===== src/rtl/dispatch_pkg.sv =====
`default_nettype none
// ============================================================================
// dispatch_pkg : shared widths, FSM state and stall-reason types.  Rev 1.0
// ============================================================================
package dispatch_pkg;

  localparam int N               = 3;
  localparam int NUM_SCALAR_BITS = 2;
  localparam int B_MASK_WIDTH    = 4;

  typedef enum logic [0:0] {
    RUN     = 1'b0,
    RECOVER = 1'b1
  } DISPATCH_STATE;

  typedef struct packed {
    logic recover;
    logic branch;
    logic regs;
    logic rs;
    logic rob;
  } STALL_REASON;

endpackage
`default_nettype wire


===== src/rtl/dispatch_throttle_prefix_limit.sv =====
`default_nettype none
// ============================================================================
// prefix_limit : ok_o[k] = popcount(bits_i[k:0]) <= limit_i.  Rev 1.0
// ============================================================================
module prefix_limit #(
  parameter int N       = 3,
  parameter int LIMIT_W = 2
) (
  input  logic [N-1:0]       bits_i,
  input  logic [LIMIT_W-1:0] limit_i,
  output logic [N-1:0]       ok_o
);
  import dispatch_pkg::*;

  localparam int PC_W = $clog2(N + 1);
  localparam int CW   = (PC_W > LIMIT_W) ? PC_W : LIMIT_W;

  logic [CW-1:0] run_cnt;

  always_comb begin
    run_cnt = '0;
    ok_o    = '0;
    for (int k = 0; k < N; k++) begin
      run_cnt = run_cnt + CW'(bits_i[k]);
      ok_o[k] = (run_cnt <= CW'(limit_i));
    end
  end

endmodule
`default_nettype wire


===== src/rtl/dispatch_throttle.sv =====
`default_nettype none
// ============================================================================
// dispatch_throttle : dispatch-width limiter with post-restore recovery FSM
// and registered stall diagnostics.  Rev 1.0
// ============================================================================
module dispatch_throttle #(
  parameter int N               = dispatch_pkg::N,
  parameter int NUM_SCALAR_BITS = dispatch_pkg::NUM_SCALAR_BITS,
  parameter int B_MASK_WIDTH    = dispatch_pkg::B_MASK_WIDTH,
  parameter int BS_CNT_BITS     = 3,
  parameter int RECOVER_CYCLES  = 1,
  parameter int STALL_CNT_W     = 16
) (
  input  logic                       clock,
  input  logic                       reset,
  input  logic [NUM_SCALAR_BITS-1:0] instructions_valid,
  input  logic [N-1:0]               inst_has_dest,
  input  logic [N-1:0]               inst_is_branch,
  input  logic [NUM_SCALAR_BITS-1:0] rob_spots,
  input  logic [NUM_SCALAR_BITS-1:0] rs_spots,
  input  logic [NUM_SCALAR_BITS-1:0] num_regs_available,
  input  logic [BS_CNT_BITS-1:0]     bs_free,
  input  logic                       restore_valid,
  output logic [NUM_SCALAR_BITS-1:0] num_dispatched,
  output logic                       dispatch_stall,
  output logic                       recovering,
  output logic [4:0]                 stall_reason,
  output logic [STALL_CNT_W-1:0]     stall_cycles
);
  import dispatch_pkg::*;

  localparam int  CNT_W       = (RECOVER_CYCLES > 2) ? $clog2(RECOVER_CYCLES) : 1;
  localparam bit  HAS_RECOVER = (RECOVER_CYCLES > 0);
  localparam logic [CNT_W-1:0] RELOAD = CNT_W'((RECOVER_CYCLES > 0) ? RECOVER_CYCLES - 1 : 0);

  logic [NUM_SCALAR_BITS-1:0] valid_s, rob_s, rs_s, regs_s;
  logic [BS_CNT_BITS-1:0]     bs_s;
  logic [N-1:0]               valid_mask, dest_ok, br_ok;
  logic [NUM_SCALAR_BITS-1:0] raw_cnt;
  logic                       chain, gate;

  DISPATCH_STATE              state_q, state_d;
  logic [CNT_W-1:0]           cnt_q, cnt_d;
  STALL_REASON                reason_q, reason_d;
  logic [STALL_CNT_W-1:0]     stall_cnt_q, stall_cnt_d;

  // Scalar counts can only exceed N when their encoding has headroom above N.
  if (((1 << NUM_SCALAR_BITS) - 1) > N) begin : g_sat
    assign valid_s = (instructions_valid > NUM_SCALAR_BITS'(N)) ? NUM_SCALAR_BITS'(N) : instructions_valid;
    assign rob_s   = (rob_spots > NUM_SCALAR_BITS'(N)) ? NUM_SCALAR_BITS'(N) : rob_spots;
    assign rs_s    = (rs_spots > NUM_SCALAR_BITS'(N)) ? NUM_SCALAR_BITS'(N) : rs_spots;
    assign regs_s  = (num_regs_available > NUM_SCALAR_BITS'(N)) ? NUM_SCALAR_BITS'(N) : num_regs_available;
  end else begin : g_nosat
    assign valid_s = instructions_valid;
    assign rob_s   = rob_spots;
    assign rs_s    = rs_spots;
    assign regs_s  = num_regs_available;
  end

  if (((1 << BS_CNT_BITS) - 1) > B_MASK_WIDTH) begin : g_bs_sat
    assign bs_s = (bs_free > BS_CNT_BITS'(B_MASK_WIDTH)) ? BS_CNT_BITS'(B_MASK_WIDTH) : bs_free;
  end else begin : g_bs_nosat
    assign bs_s = bs_free;
  end

  always_comb begin
    valid_mask = '0;
    for (int k = 0; k < N; k++) begin
      valid_mask[k] = (NUM_SCALAR_BITS'(k) < valid_s);
    end
  end

  // Slot bits beyond the valid range are masked so they never reach the prefix sums.
  prefix_limit #(
    .N       (N),
    .LIMIT_W (NUM_SCALAR_BITS)
  ) u_dest_limit (
    .bits_i  (inst_has_dest & valid_mask),
    .limit_i (regs_s),
    .ok_o    (dest_ok)
  );

  prefix_limit #(
    .N       (N),
    .LIMIT_W (BS_CNT_BITS)
  ) u_branch_limit (
    .bits_i  (inst_is_branch & valid_mask),
    .limit_i (bs_s),
    .ok_o    (br_ok)
  );

  always_comb begin
    chain   = 1'b1;
    raw_cnt = '0;
    for (int k = 0; k < N; k++) begin
      chain = chain & valid_mask[k]
                    & (NUM_SCALAR_BITS'(k) < rob_s)
                    & (NUM_SCALAR_BITS'(k) < rs_s)
                    & dest_ok[k] & br_ok[k];
      raw_cnt = raw_cnt + NUM_SCALAR_BITS'(chain);
    end
  end

  assign gate           = (state_q == RECOVER) | restore_valid;
  assign num_dispatched = gate ? '0 : raw_cnt;
  assign dispatch_stall = (num_dispatched < valid_s);

  // Reasons describe the first blocked slot, which is slot num_dispatched.
  always_comb begin
    reason_d = '0;
    if (dispatch_stall) begin
      reason_d.recover = gate;
      reason_d.rob     = (num_dispatched >= rob_s);
      reason_d.rs      = (num_dispatched >= rs_s);
      for (int k = 0; k < N; k++) begin
        if (NUM_SCALAR_BITS'(k) == num_dispatched) begin
          reason_d.regs   = ~dest_ok[k];
          reason_d.branch = ~br_ok[k];
        end
      end
    end
  end

  always_comb begin
    state_d = state_q;
    cnt_d   = cnt_q;
    case (state_q)
      RUN: begin
        if (restore_valid && HAS_RECOVER) begin
          state_d = RECOVER;
          cnt_d   = RELOAD;
        end
      end
      RECOVER: begin
        if (restore_valid) begin
          cnt_d = RELOAD;
        end else if (cnt_q == '0) begin
          state_d = RUN;
        end else begin
          cnt_d = cnt_q - CNT_W'(1);
        end
      end
      default: begin
        state_d = RUN;
        cnt_d   = '0;
      end
    endcase
  end

  assign stall_cnt_d = (dispatch_stall && (stall_cnt_q != '1))
                       ? stall_cnt_q + STALL_CNT_W'(1) : stall_cnt_q;

  always_ff @(posedge clock or posedge reset) begin
    if (reset) begin
      state_q     <= RUN;
      cnt_q       <= '0;
      reason_q    <= '0;
      stall_cnt_q <= '0;
    end else begin
      state_q     <= state_d;
      cnt_q       <= cnt_d;
      reason_q    <= reason_d;
      stall_cnt_q <= stall_cnt_d;
    end
  end

  assign recovering   = (state_q == RECOVER);
  assign stall_reason = reason_q;
  assign stall_cycles = stall_cnt_q;

endmodule
`default_nettype wire


===== config.mk =====
export PLATFORM = ihp-sg13g2
export DESIGN_NAME = dispatch_throttle
export DESIGN_NICKNAME = d
export VERILOG_FILES = /design/src/rtl/dispatch_pkg.sv /design/src/rtl/dispatch_throttle_prefix_limit.sv /design/src/rtl/dispatch_throttle.sv
export SDC_FILE = /design/constraint.sdc
export NUM_CORES = 1
export LEC_CHECK = 0
export BUFFER_PORTS_ARGS = -buffer_cell sg13g2_buf_2
export CORE_UTILIZATION = 40
export DETAILED_ROUTE_END_ITERATION = 8
export HOLD_SLACK_MARGIN = 0.05
export PLACE_DENSITY = 0.67
export SYNTH_ARGS = -nofsm -noshare
export SYNTH_HDL_FRONTEND = slang
export SYNTH_SLANG_ARGS = --single-unit

===== constraint.sdc =====
create_clock -name clock -period 1.28 [get_ports clock]
set_input_delay 0.064 -clock clock [delete_from_list [all_inputs] [get_ports clock]]
set_output_delay 0.064 -clock clock [all_outputs]
set_load 0.005 [all_outputs]

After elaboration in Yosys (flattened, before gate mapping)
Index checks and enable logic that the tools add are counted.
Storage, ports and cells
  input bits: 20
  bits in registers: 23
Cells by class
  magnitude comparators: 19
  add/subtract/negate cells: 8
  bitwise gates (word level): 24
  reductions and logical operators: 2
  eq/ne operators: 4
  multiplexer cells: 14
Operators with widths (count)
  $add 16x1->16 const B: 1
  $ne 16x16->1 const B: 1
  $and 1x1->1: 14
  $lt 1x2->1 const A: 6
  $mux 2: 4
  $not 1->1: 7
  $add 1x1->2: 3
  $and 3x3->3: 2
  $le 3x3->1: 2
  $lt 2x2->1 const A: 3
  $mux 1: 6
  $mux 5: 1
  $add 2x1->2: 2
  $ge 2x2->1: 2
  $le 2x2->1: 2
  $pmux 1 s2: 2
  $add 3x1->3: 1
  $gt 3x3->1 const B: 1
  $le 1x3->1: 1
  $mux 3: 1
  $eq 1x2->1 const A: 1
  $eq 2x2->1 const A: 1
  $le 1x2->1: 1
  $logic_not 2->1: 1
  5 further kinds: 5

Longest topological paths before layout
Gate-level depths: netlist of the first run.
  depth after elaboration: 22
  mapped depth: 10

Modules after synthesis
A second synthesis of the first run with hierarchy kept.
Second synthesis, totals
  cells, all modules: 166
  area total of the unflattened synthesis: 2647.1 sq um
Modules (own cells, without submodules)
  dispatch_throttle: cells an instance 136, times used 1, area an instance 2378.6 sq um, sequential area each 1077.8 sq um
  prefix_limit at u_branch_limit: cells an instance 16, times used 1, area an instance 134.3 sq um, sequential area each 0.0 sq um
  prefix_limit at u_dest_limit: cells an instance 14, times used 1, area an instance 134.3 sq um, sequential area each 0.0 sq um

Worst setup path before layout of the first run
OpenSTA, ideal clock, no wires.
  path kind: reg2reg
  start point: register stall_cnt_q[0], in the netlist stall_cycles[0]
  end point: register stall_cnt_q[5], in the netlist stall_cycles[5]
  required time: 1152 ps
  data arrival time: 1198 ps
  clock period less this slack: 1325 ps
  path slack: -45 ps
  cell stages (with the launch flop): 9
  path through: dfrbpq_1 -> nand3_1 -> nor2_1 -> nand4_1 -> or3_1 -> or2_1 -> buf_4 -> nand4_1 -> xnor2_1
Between the ends
  word-level cells in the longest chain between the ends: 2
  elaborated cells on any way between the ends: 3
  those cells by class: add/sub: 1; eq/ne: 1; reduce/logical: 1
Ends and longest elaborated chain
  start, declared: RTL line dispatch_throttle.sv:45  | logic [STALL_CNT_W-1:0] stall_cnt_q, stall_cnt_d;
  start signal, assigned: RTL line dispatch_throttle.sv:163  | stall_cnt_q <= stall_cnt_d;
  branches (longest 2 deep; another with $add 16x1->16)
Parallel ways; which one is timed is not known.
A chain may end at the register's enable or synchronous reset.

Worst setup path after layout of the first run
  start point: register state_q, in the netlist recovering
  end point: output dispatch_stall
Between the ends
  word-level cells in the longest chain between the ends: 3
Ends and longest elaborated chain
  start, declared: RTL line dispatch_throttle.sv:42  | DISPATCH_STATE state_q, state_d;
  start signal, assigned: RTL line dispatch_throttle.sv:160  | state_q <= state_d;
  $or 1x1->1: RTL line dispatch_throttle.sv:104  | assign gate = (state_q == RECOVER) | restore_valid;
  $mux 2: RTL line dispatch_throttle.sv:105  | assign num_dispatched = gate ? '0 : raw_cnt;
  $lt 2x2->1: RTL line dispatch_throttle.sv:106  | assign dispatch_stall = (num_dispatched < valid_s);
  end, declared: RTL line dispatch_throttle.sv:25  | output logic dispatch_stall,
Every way passes these cells.

==> reports/results.tsv, run 1 <==
stage	metric	value	unit
pwr	cellLeakagePower	173	nW
clock_tree	cts_sinks	22	
clock_tree	cts_tree	built	
clock_tree	clockBufferDepth	2	
sta	slew_viol_final	0	
sta	period_needed	1.31	ns
sta	holdWs	0.132	ns
pwr	power_frac_seq	61.0	%
sta	slew_headroom	90.8	%
setup_path	cp_cell_sequence	nor2_2 -> nand4_1 -> buf_2 -> nor4_2 -> a221oi_1 -> a21oi_2 -> inv_4 -> buf_8 -> buf_1 -> buf_2	
setup_path	cp_num_buf_inv	5	
setup_path	crit_arrival	1.24	ns
status	violations	setup timing	
finish	stdcell_count	271	
drt	dr_total_vias	1588	
finish	drive_above_1_share	25.5	%
drt	wl	5880	um
die	coreArea	5910	um^2
finish	fin_area	3470	um^2
drt	dr.pass1.iters	4	
finish	n_antenna_cell	0	
yosys	synthTopCellsByCount	dfrbpq_1 (22), nand3_1 (14), nand4_1 (12), nor2_1 (12)	
die	rows	20	
drt	vias_per_cell	5.86	
setup_path	cp_top_family	buffers and inverters	
setup_path	path_max_fanout	4	
yosys	syn_avg_cell_area	15.4	um^2
yosys	synthDistinctLibCells	29	
sta	grt_setup_unrepaired	yes	
sta	fmaxAchievable	766	MHz
pwr	swShare	22.1	%
placement	io_buffers	44	
die	taps	0	
drt	antenna_left	0	
sta	hold_viol	0	
die	dieArea	13000	um^2
die	die_y	114	um
die	ios	45	
finish	syn2layout_area_growth	39.0	%
drt	wire_per_inst	21.7	um
yosys	synth_seq_area_share	43.2	%
setup_path	start_kind	flip-flop	
die	start_util	42.2	%
setup_path	cpMostUsedCell	buf_2	
global_routing	grt_pass1_vias	1525	
pwr	p_sw	0.000426	W
sta	drv_fanout	0	
pwr	internal_power	0.00150	W
worst_hold_path	hold_class	input pin to flip-flop	
clock_tree	h-tree-depth	2	
global_routing	antenna_found_initial	0	
sta	worst_clock_skew	0.00590	ns
yosys	ys.flop_type	dfrbpq_1	
clock_tree	cts_made_buffers	5	
pwr	pwr-share-comb	23.4	%
clock_tree	clk_latency	0.19	ns
drt	drt_iter0_markers	127	
global_routing	grt_pass1_wl	9070	um
yosys	yosysWarnings	1	
placement	placed_area	3250	um^2
setup_path	slowest_delay	0.19	ns
yosys	synth_area_leaders	dfrbpq_1 (43%), xnor2_1 (5.8%), nand4_1 (5.2%)	
yosys	ys_ff_latch	22	
placement	post-place-cells	253	
pwr	p_clk_share	15.5	%
placement	gp_congestion	0.537	
global_routing	grt_start_max_net_pins	9	
sta	worstMarginPinSlew	0.229	ns
yosys	yosysMostFrequentCell	dfrbpq_1	
status	status	finished, violations left	
clock_tree	clkTransAtPathRegs	0.04	ns
setup_path	critical_path_class	flip-flop to output port	
setup_path	cp.required	1.22	ns
setup_path	end_kind	output port	
sta	setup_viol	5	
yosys	synth_top_area_share	43.2	%
sta	period_share	102	%
sta	fin_ws	-0.0252	ns
die	dieWidth	114	um
yosys	yosys.area.top_type	dfrbpq_1	
yosys	syn_nets	182	
job	max_cap_violations	0	
yosys	netlist_instances	162	
pwr	power_density	555	nW/um^2
pwr	ir_drop	0.00510	V
finish	fin_nets	291	
placement	dp_hpwl	4660	um
global_routing	grt_usage	6.33	%
sta	timing.setup.tns	-0.0549	ns
drt	drcViolationCount	0	
global_routing	grt_overflow	0	
clock_tree	cts_root_buf	buf_4	
yosys	syn_area	2490	um^2
setup_path	critical-path-slowest-cell	dfrbpq_2	
-- layer usage --
metal	GRT usage [%]	vias to the layer above	routed length (um)
Metal5	0	-	3
Metal4	0	2	262
Metal3	9.33	63	2430
Metal2	16.9	718	3180
Metal1	-	805	-
-- layout by cell type (no fill, tap or decap), types with 2 or more instances in the layout --
| cell type | synthesis | layout |
|---|---|---|
| a21oi_1 | 9 | 9 |
| dfrbpq_1 | 22 | 21 |
| xor2_1 | 3 | 3 |
| buf_8 | 2 | 3 |
| nand2b_1 | 6 | 6 |
| nand4_1 | 12 | 12 |
| and2_1 | 5 | 5 |
| buf_2 | 0 | 49 |
| nor3_1 | 4 | 4 |
| a21o_1 | 3 | 3 |
| nor2_2 | 0 | 4 |
| buf_4 | 2 | 6 |
| a221oi_1 | 3 | 3 |
| nor2_1 | 12 | 8 |
| inv_1 | 11 | 13 |
| xnor2_1 | 10 | 10 |
| nor2b_1 | 6 | 6 |
| nand3_1 | 14 | 14 |
| buf_1 | 0 | 52 |
| nand3b_1 | 2 | 2 |
| nor4_2 | 0 | 2 |
| nand2_1 | 11 | 10 |
| mux2_1 | 3 | 3 |
| o21ai_1 | 6 | 6 |
| or2_1 | 6 | 6 |
-- cells by family (layout without fill, tap and decap cells) --
group	after synthesis	after routing	share of synthesized area, %
buf+inv	16	125	5.89
simple gates	85	85	31.4
flops	22	22	43.2
mux	3	3	2.18
compound gates	23	23	9.74
xor+xnor	13	13	7.56
-- registers in the layout, summed over array words and instances, names as in the netlist --
signal / count
stall_cycles: 16
recovering: 1
stall_reason: 5
-- area by class of cell --
class                   count  area, um^2
fillers                   325        2450
inverters                  12        70.8
repair buffers            106         924
multi-input cells         124        1310
clock buffers               5        72.6
clock inverters             2        10.9
flip-flops and latches     22        1080
-- through the flow --
stage	total power (W)	setup WS, ns	utilization [%]
3_3_place_gp	0.00161	-0.0481	54.9
4_1_cts	0.00193	-0.0278	57.4
6_report	0.00192	-0.0252	58.6
5_1_grt	0.00203	-0.114	58.6
2_1_floorplan	0.00138	0.00261	-
3_5_place_dp	0.00162	-0.119	54.9
-- tightest hold or removal path: stages --
cell,delay [ns]
buf_2,0.06
a21oi_1,0.04
a21oi_1,0.05
o21ai_1,0.07
-- worst paths after layout --
kind | start | slack [ns] | to | cells after the start
setup / recovery | recovering$_DFF_PP0_ | -0.03 | dispatch_stall | 10
hold / removal | bs_free[1] | 0.13 | stall_reason[3]$_DFF_PP0_ | 4
setup reg to reg | recovering$_DFF_PP0_ | -0.02 | stall_cycles[6]$_DFFE_PP0P_ | 10
hold reg to reg | stall_cycles[10]$_DFFE_PP0P_ | 0.30 | stall_cycles[10]$_DFFE_PP0P_ | 1
max in group asynchronous | reset | 0.81 | stall_cycles[4]$_DFFE_PP0P_ | 3
min in group asynchronous | reset | 0.17 | stall_cycles[12]$_DFFE_PP0P_ | 2
-- timing repair --
action | CTS | global route
setup buffers | 5 | 8
gates resized for setup | 3 | 7
endpoints found under the setup margin | 7 | 19
cloned | 0 | 0
hold buffers | 1 | 0
endpoints found under the hold margin | 1 | 0
pin swaps | 2 | 8
-- power groups by stage --
stage               logic, W  registers [W]  clock network, W
CTS                 0.000451        0.00118          0.000309
global route        0.000503        0.00119          0.000338
global placement    0.000424        0.00118                 0
detailed placement  0.000439        0.00119                 0
floorplan           0.000180        0.00120                 0
finish              0.000451        0.00117          0.000299
No activity file was read; power rests on OpenSTA's default activity.
==> run 2: changes to the inputs <==
--- a/config.mk
+++ b/config.mk
@@ -9,7 +9,7 @@
 export CORE_UTILIZATION = 40
 export DETAILED_ROUTE_END_ITERATION = 8
 export HOLD_SLACK_MARGIN = 0.05
-export PLACE_DENSITY = 0.67
+export PLACE_DENSITY = 0.63
 export SYNTH_ARGS = -nofsm -noshare
 export SYNTH_HDL_FRONTEND = slang
 export SYNTH_SLANG_ARGS = --single-unit
==> reports/results.tsv, run 2 (synthesized netlist as in run 1, its figures left out) <==
stage	metric	value	unit	change
finish	fin_nets	297		+2.1%
global_routing	grt_overflow	0		unchanged
global_routing	grt_pass1_wl	9090	um	+0.23%
finish	n_antenna_cell	0		unchanged
drt	drt_iter0_markers	84		-34%
sta	fin_ws	-0.0395	ns	-0.0144 ns
job	max_cap_violations	0		unchanged
die	dieArea	13000	um^2	unchanged
clock_tree	cts_sinks	22		unchanged
setup_path	cp_cell_sequence	nor2_2 -> nand4_1 -> buf_2 -> nor4_2 -> a221oi_1 -> a21oi_2 -> inv_4 -> buf_8 -> buf_1 -> buf_2		
setup_path	critical-path-slowest-cell	dfrbpq_2		
sta	period_needed	1.32	ns	+0.0144 ns
setup_path	path_max_fanout	2		-2
drt	dr.pass1.iters	4		unchanged
worst_hold_path	hp-start	bs_free[1]		
status	violations	setup timing		
placement	pre_cts_ws	-0.110	ns	+0.00924 ns
die	rows	20		unchanged
setup_path	end_kind	output port		
worst_hold_path	hold_class	input pin to flip-flop		
finish	largest_reg_flops	16		unchanged
setup_path	start_kind	flip-flop		
placement	io_buffers	44		unchanged
sta	slew_viol_final	0		unchanged
setup_path	setup.worst_path.start	recovering$_DFF_PP0_		
die	dieWidth	114	um	unchanged
placement	dp_hpwl	4610	um	-0.96%
sta	slew_headroom	91.9	%	+1.0 points
setup_path	r2r_start	recovering$_DFF_PP0_		
clock_tree	cts_made_buffers	5		unchanged
pwr	internal_power	0.00150	W	+0.29%
setup_path	crit_arrival	1.26	ns	+0.02 ns
pwr	power_density	547	nW/um^2	-1.4%
die	taps	0		unchanged
sta	hold_viol	0		unchanged
setup_path	cpMostUsedCell	buf_2		
worst_hold_path	min_path_cells	4		unchanged
drt	dr_total_vias	1531		-3.6%
finish	nFillCells	325		unchanged
die	coreArea	5910	um^2	unchanged
drt	wire_per_inst	20.5	um	-5.4%
clock_tree	clk_latency	0.19	ns	about the same
finish	mostFrequentLayoutCell	buf_1		
clock_tree	h-tree-depth	2		unchanged
sta	fmaxAchievable	758	MHz	-1.1%
sta	setup_viol	14		+9
setup_path	cp_num_buf_inv	5		unchanged
pwr	p_sw	0.000424	W	-0.28%
setup_path	critical_path_class	flip-flop to output port		
sta	worstMarginPinSlew	0.204	ns	-0.0255 ns
clock_tree	clkTransAtPathRegs	0.05	ns	about the same
sta	timing.setup.tns	-0.197	ns	-0.142 ns
global_routing	grt_pass1_vias	1535		+0.66%
pwr	cellLeakagePower	170	nW	-1.9%
die	ios	45		unchanged
sta	drv_fanout	0		unchanged
placement	gp_congestion	0.526		-2.0%
finish	syn2layout_area_growth	41.2	%	
clock_tree	clockBufferDepth	2		unchanged
pwr	power_frac_seq	61.3	%	+0.3 points
pwr	p_clk_share	15.4	%	about the same
setup_path	worst_r2r_endpoint	stall_cycles[14]$_DFFE_PP0P_		
drt	vias_per_cell	5.53		-5.7%
die	die_y	114	um	unchanged
setup_path	slowest_delay	0.19	ns	about the same
global_routing	antenna_found_initial	0		unchanged
drt	drcViolationCount	0		unchanged
setup_path	reg2regPathDepth	10		unchanged
global_routing	grt_start_max_net_pins	9		unchanged
pwr	ir_drop	0.00615	V	+21%
drt	dr.max_layer_used	Metal4		
finish	final_cell_mix	buf_1 (58), buf_2 (49), dfrbpq_1 (21)		
setup_path	cp.required	1.22	ns	about the same
sta	period_share	103	%	+1.1 points
status	status	finished, violations left		
drt	wl_metal2	3250	um	+1.9%
sta	grt_setup_unrepaired	yes		
setup_path	r2r_slack	-0.03	ns	about the same
worst_hold_path	holdPathEnd	stall_reason[3]$_DFF_PP0_		
setup_path	cp_top_family	buffers and inverters		
finish	drive_above_1_share	24.9	%	-0.55 points
pwr	pwr-share-comb	23.4	%	about the same
global_routing	grt_usage	6.16	%	-0.17 points
clock_tree	cts_root_buf	buf_4		
die	start_util	42.2	%	unchanged
drt	antenna_left	0		unchanged
drt	wl	5690	um	-3.3%
drt	routed-wl-metal4	183	um	-30%
sta	worst_clock_skew	0.00718	ns	+0.00128 ns
pwr	swShare	22.0	%	-0.098 points
drt	wl_metal3	2260	um	-7.0%
clock_tree	cts_tree	built		
## run 2: cell types whose count changed in the layout (fill, tap and decap cells not counted), sizes merged
cell | before | now
buf | 110 | 116
## run 2: final cells by class
| cell class | instances | area (um^2) | share of cell area, % |
|---|---|---|---|
| clock buffers | 5 | 72.6 | 2.06 |
| flip-flops and latches | 22 | 1080 | 30.6 |
| inverters | 12 | 70.8 | 2.01 |
| clock inverters | 2 | 10.9 | 0.309 |
| multi-input cells | 124 | 1310 | 37.3 |
| repair buffers | 112 | 976 | 27.7 |
## run 2: layer usage
metal | track usage, % | vias up
Metal1 | - | 812
Metal2 | 16.8 | 670
Metal4 | 0.0373 | 0
Metal3 | 8.81 | 49
Metal5 | 0 | -
## run 2: worst max path at each step
stage / endpoint / cells past startpoint
2_1_floorplan: stall_cycles[12]$_DFFE_PP0P_ / 9
3_3_place_gp: stall_cycles[9]$_DFFE_PP0P_ / 9
3_5_place_dp: stall_cycles[10]$_DFFE_PP0P_ / 10
4_1_cts: dispatch_stall / 10
5_1_grt: dispatch_stall / 10
6_report: dispatch_stall / 10
## run 2: worst min-delay path, delay by kind of cell
kind / cells / cell delay (ns)
buffers and inverters: 1 / 0.06
AO/OA/AOI/OAI: 3 / 0.15
## run 2: timing repair
| item | 4_1_cts | 5_1_grt |
|---|---|---|
| gates cloned | 0 | 0 |
| setup buffers | 12 | 4 |
| hold buffers | 1 | 0 |
| hold endpoints to repair | 1 | 0 |
| setup endpoints to repair | 7 | 18 |
| pin swaps | 3 | 6 |
| gates resized for setup | 3 | 9 |
## run 2: power groups by stage
stage	registers (W)	logic, W	clock network (W)
floorplan	0.00120	0.000180	0
global placement	0.00119	0.000415	0
detailed placement	0.00119	0.000428	0
CTS	0.00118	0.000441	0.000302
global route	0.00120	0.000494	0.000331
finish	0.00118	0.000450	0.000296
## run 2: per-stage QoR
stage	util [%]	power (W)	instance area [um^2]	instances	hold WS (ns)
2_1_floorplan	-	0.00138	2510	162	0.0962
3_3_place_gp	55.2	0.00160	3260	254	0.166
3_5_place_dp	55.2	0.00162	3260	254	0.170
4_1_cts	58.2	0.00192	3440	273	0.109
5_1_grt	59.6	0.00202	3520	277	0.117
6_report	59.6	0.00193	3520	277	0.118
==> run 3: changes to the inputs <==
--- a/config.mk
+++ b/config.mk
@@ -10,6 +10,8 @@
 export DETAILED_ROUTE_END_ITERATION = 8
 export HOLD_SLACK_MARGIN = 0.05
 export PLACE_DENSITY = 0.63
+export SETUP_SLACK_MARGIN = 0.4
+export SLEW_MARGIN = 10
 export SYNTH_ARGS = -nofsm -noshare
 export SYNTH_HDL_FRONTEND = slang
 export SYNTH_SLANG_ARGS = --single-unit
==> reports/results.tsv, run 3 (synthesized netlist as in run 1, its figures left out) <==
stage	metric	value	unit	change
drt	vias_per_cell	5.48		-0.92%
sta	fin_ws	-0.111	ns	-0.0714 ns
setup_path	cp.required	1.22	ns	about the same
setup_path	end_kind	output port		
setup_path	path_max_fanout	2		unchanged
placement	io_buffers	44		unchanged
global_routing	grt_overflow	0		unchanged
placement	placed_area	3240	um^2	-0.72%
die	die_y	114	um	unchanged
drt	routed-wl-metal4	316	um	+73%
setup_path	cp_cell_sequence	nor2_2 -> nand4_1 -> buf_2 -> nor4_2 -> buf_1 -> buf_1 -> buf_1 -> buf_1 -> buf_1 -> and2_1 -> buf_2		
setup_path	crit_arrival	1.33	ns	+0.07 ns
global_routing	grt_start_max_net_pins	9		unchanged
placement	post-place-cells	249		-2.0%
finish	post-route-util	63.6	%	+4.0 points
die	dieArea	13000	um^2	unchanged
clock_tree	clockBufferDepth	2		unchanged
drt	antenna_left	0		unchanged
drt	dr.pass1.iters	4		unchanged
global_routing	grt_pass1_vias	1645		+7.2%
finish	nFillCells	320		-1.5%
setup_path	critical_path_class	flip-flop to output port		
drt	drcViolationCount	0		unchanged
setup_path	worst_r2r_endpoint	stall_cycles[2]$_DFFE_PP0P_		
finish	stdcell_count	296		+6.9%
global_routing	antenna_found_initial	0		unchanged
sta	hold_viol	0		unchanged
die	dieWidth	114	um	unchanged
finish	drive_above_1_share	27.7	%	+2.8 points
die	taps	0		unchanged
pwr	fin_total_pwr	0.00204	W	+6.1%
sta	worstMarginPinSlew	0.219	ns	+0.0153 ns
finish	largest_reg_flops	16		unchanged
setup_path	cpMostUsedCell	buf_1		
drt	drt_iter0_markers	89		+6.0%
finish	syn2layout_area_growth	50.7	%	
status	violations	setup timing		
die	coreArea	5910	um^2	unchanged
clock_tree	cts_sinks	22		unchanged
sta	period_needed	1.39	ns	+0.0714 ns
finish	final_cell_mix	buf_1 (72), buf_2 (50), dfrbpq_1 (18)		
sta	worst_clock_skew	0.00711	ns	-0.0000702 ns
placement	dp_hpwl	4620	um	+0.11%
drt	dr.max_layer_used	Metal4		
drt	wl_metal2	3700	um	+14%
worst_hold_path	min_path_cells	3		-1
drt	dr_total_vias	1621		+5.9%
drt	wire_per_inst	21.6	um	+5.0%
sta	holdWs	0.115	ns	-0.00300 ns
setup_path	critical-path-slowest-cell	dfrbpq_2		
job	max_cap_violations	0		unchanged
clock_tree	cts_tree	built		
worst_hold_path	hp-start	bs_free[2]		
worst_hold_path	hold_class	input pin to flip-flop		
clock_tree	clk_latency	0.19	ns	about the same
die	ios	45		unchanged
sta	period_share	109	%	+5.6 points
status	status	finished, violations left		
finish	mostFrequentLayoutCell	buf_1		
clock_tree	clkTransAtPathRegs	0.04	ns	about the same
sta	slew_viol_final	0		unchanged
finish	fin_nets	315		+6.1%
die	rows	20		unchanged
sta	setup_viol	15		+1
setup_path	reg2regPathDepth	11		+1
setup_path	slowest_delay	0.19	ns	about the same
worst_hold_path	holdPathEnd	stall_reason[3]$_DFF_PP0_		
drt	wl	6380	um	+12%
pwr	ir_drop	0.00517	V	-16%
placement	gp_congestion	0.505		-4.0%
global_routing	grt_pass1_wl	10300	um	+14%
sta	drv_fanout	0		unchanged
setup_path	r2r_start	recovering$_DFF_PP0_		
finish	fin_area	3760	um^2	+6.7%
clock_tree	cts_root_buf	buf_4		
clock_tree	h-tree-depth	2		unchanged
sta	slew_headroom	91.3	%	-0.61 points
global_routing	grt_usage	7.08	%	+0.92 points
sta	grt_setup_unrepaired	yes		
pwr	power_density	544	nW/um^2	-0.54%
setup_path	r2r_slack	-0.09	ns	-0.06 ns
drt	wl_metal3	2360	um	+4.7%
finish	n_antenna_cell	0		unchanged
clock_tree	cts_made_buffers	5		unchanged
setup_path	start_kind	flip-flop		
sta	fmaxAchievable	719	MHz	-5.1%
pwr	cellLeakagePower	157	nW	-7.5%
die	start_util	42.2	%	unchanged
-- run 3: changes by cell type in the layout (fill, tap and decap cells not counted), moves of 2 or more --
cell,delta
nor2_2,+2
dfrbpq_2,+3
buf_8,+4
dfrbpq_1,-3
buf_1,+14
nor2_1,-2
-- run 3: worst max-delay path: cells and delay by family, from the launching register on --
family,cells,cell delay (ns)
buffers and inverters,7,0.53
flip-flops,1,0.19
AND/OR/NAND/NOR,4,0.40
-- run 3: final cells by class --
type | count | area, um^2 | share of cell area [%]
multi-input combinational | 124 | 1330 | 35.5
clock buffer | 6 | 79.8 | 2.12
sequential | 22 | 1090 | 28.9
timing repair buffer | 130 | 1170 | 31.2
inverter | 12 | 76.2 | 2.03
clock inverter | 2 | 10.9 | 0.290
-- run 3: worst max path at each step --
stage	end	start	slack (ns)
after floorplan	stall_cycles[12]$_DFFE_PP0P_	recovering$_DFF_PP0_	0.003
after global placement	stall_cycles[9]$_DFFE_PP0P_	instructions_valid[1]	-0.07
after detailed placement	stall_cycles[10]$_DFFE_PP0P_	inst_is_branch[0]	-0.09
after CTS	dispatch_stall	recovering$_DFF_PP0_	-0.03
after global routing	num_dispatched[1]	recovering$_DFF_PP0_	-0.25
final	num_dispatched[1]	recovering$_DFF_PP0_	-0.11
-- run 3: what timing repair did --
item | in CTS | in global routing
resized for setup | 7 | 16
setup endpoints to repair | 24 | 24
endpoints found under the hold margin | 1 | 0
hold buffers | 1 | 0
pin swaps | 8 | 16
setup buffers | 35 | 3
-- run 3: metrics by stage --
stage	worst slack [ns]	TNS, ns
2_1_floorplan	0.00270	0
3_3_place_gp	-0.0733	-0.218
3_5_place_dp	-0.0920	-0.572
4_1_cts	-0.0272	-0.110
5_1_grt	-0.248	-3.07
6_report	-0.111	-0.875
-- run 3: where the power goes --
group	internal (W)	total (W)	switching [W]
logic	0.000289	0.000545	0.000256
registers	0.00112	0.00119	0.0000695
clock network	0.000157	0.000308	0.000151
-- run 3: layer usage --
layer   track usage (%)  vias up
Metal1                -      855
Metal2             19.8      711
Metal3             9.44       55
Metal4            0.373        0
Metal5                0        -
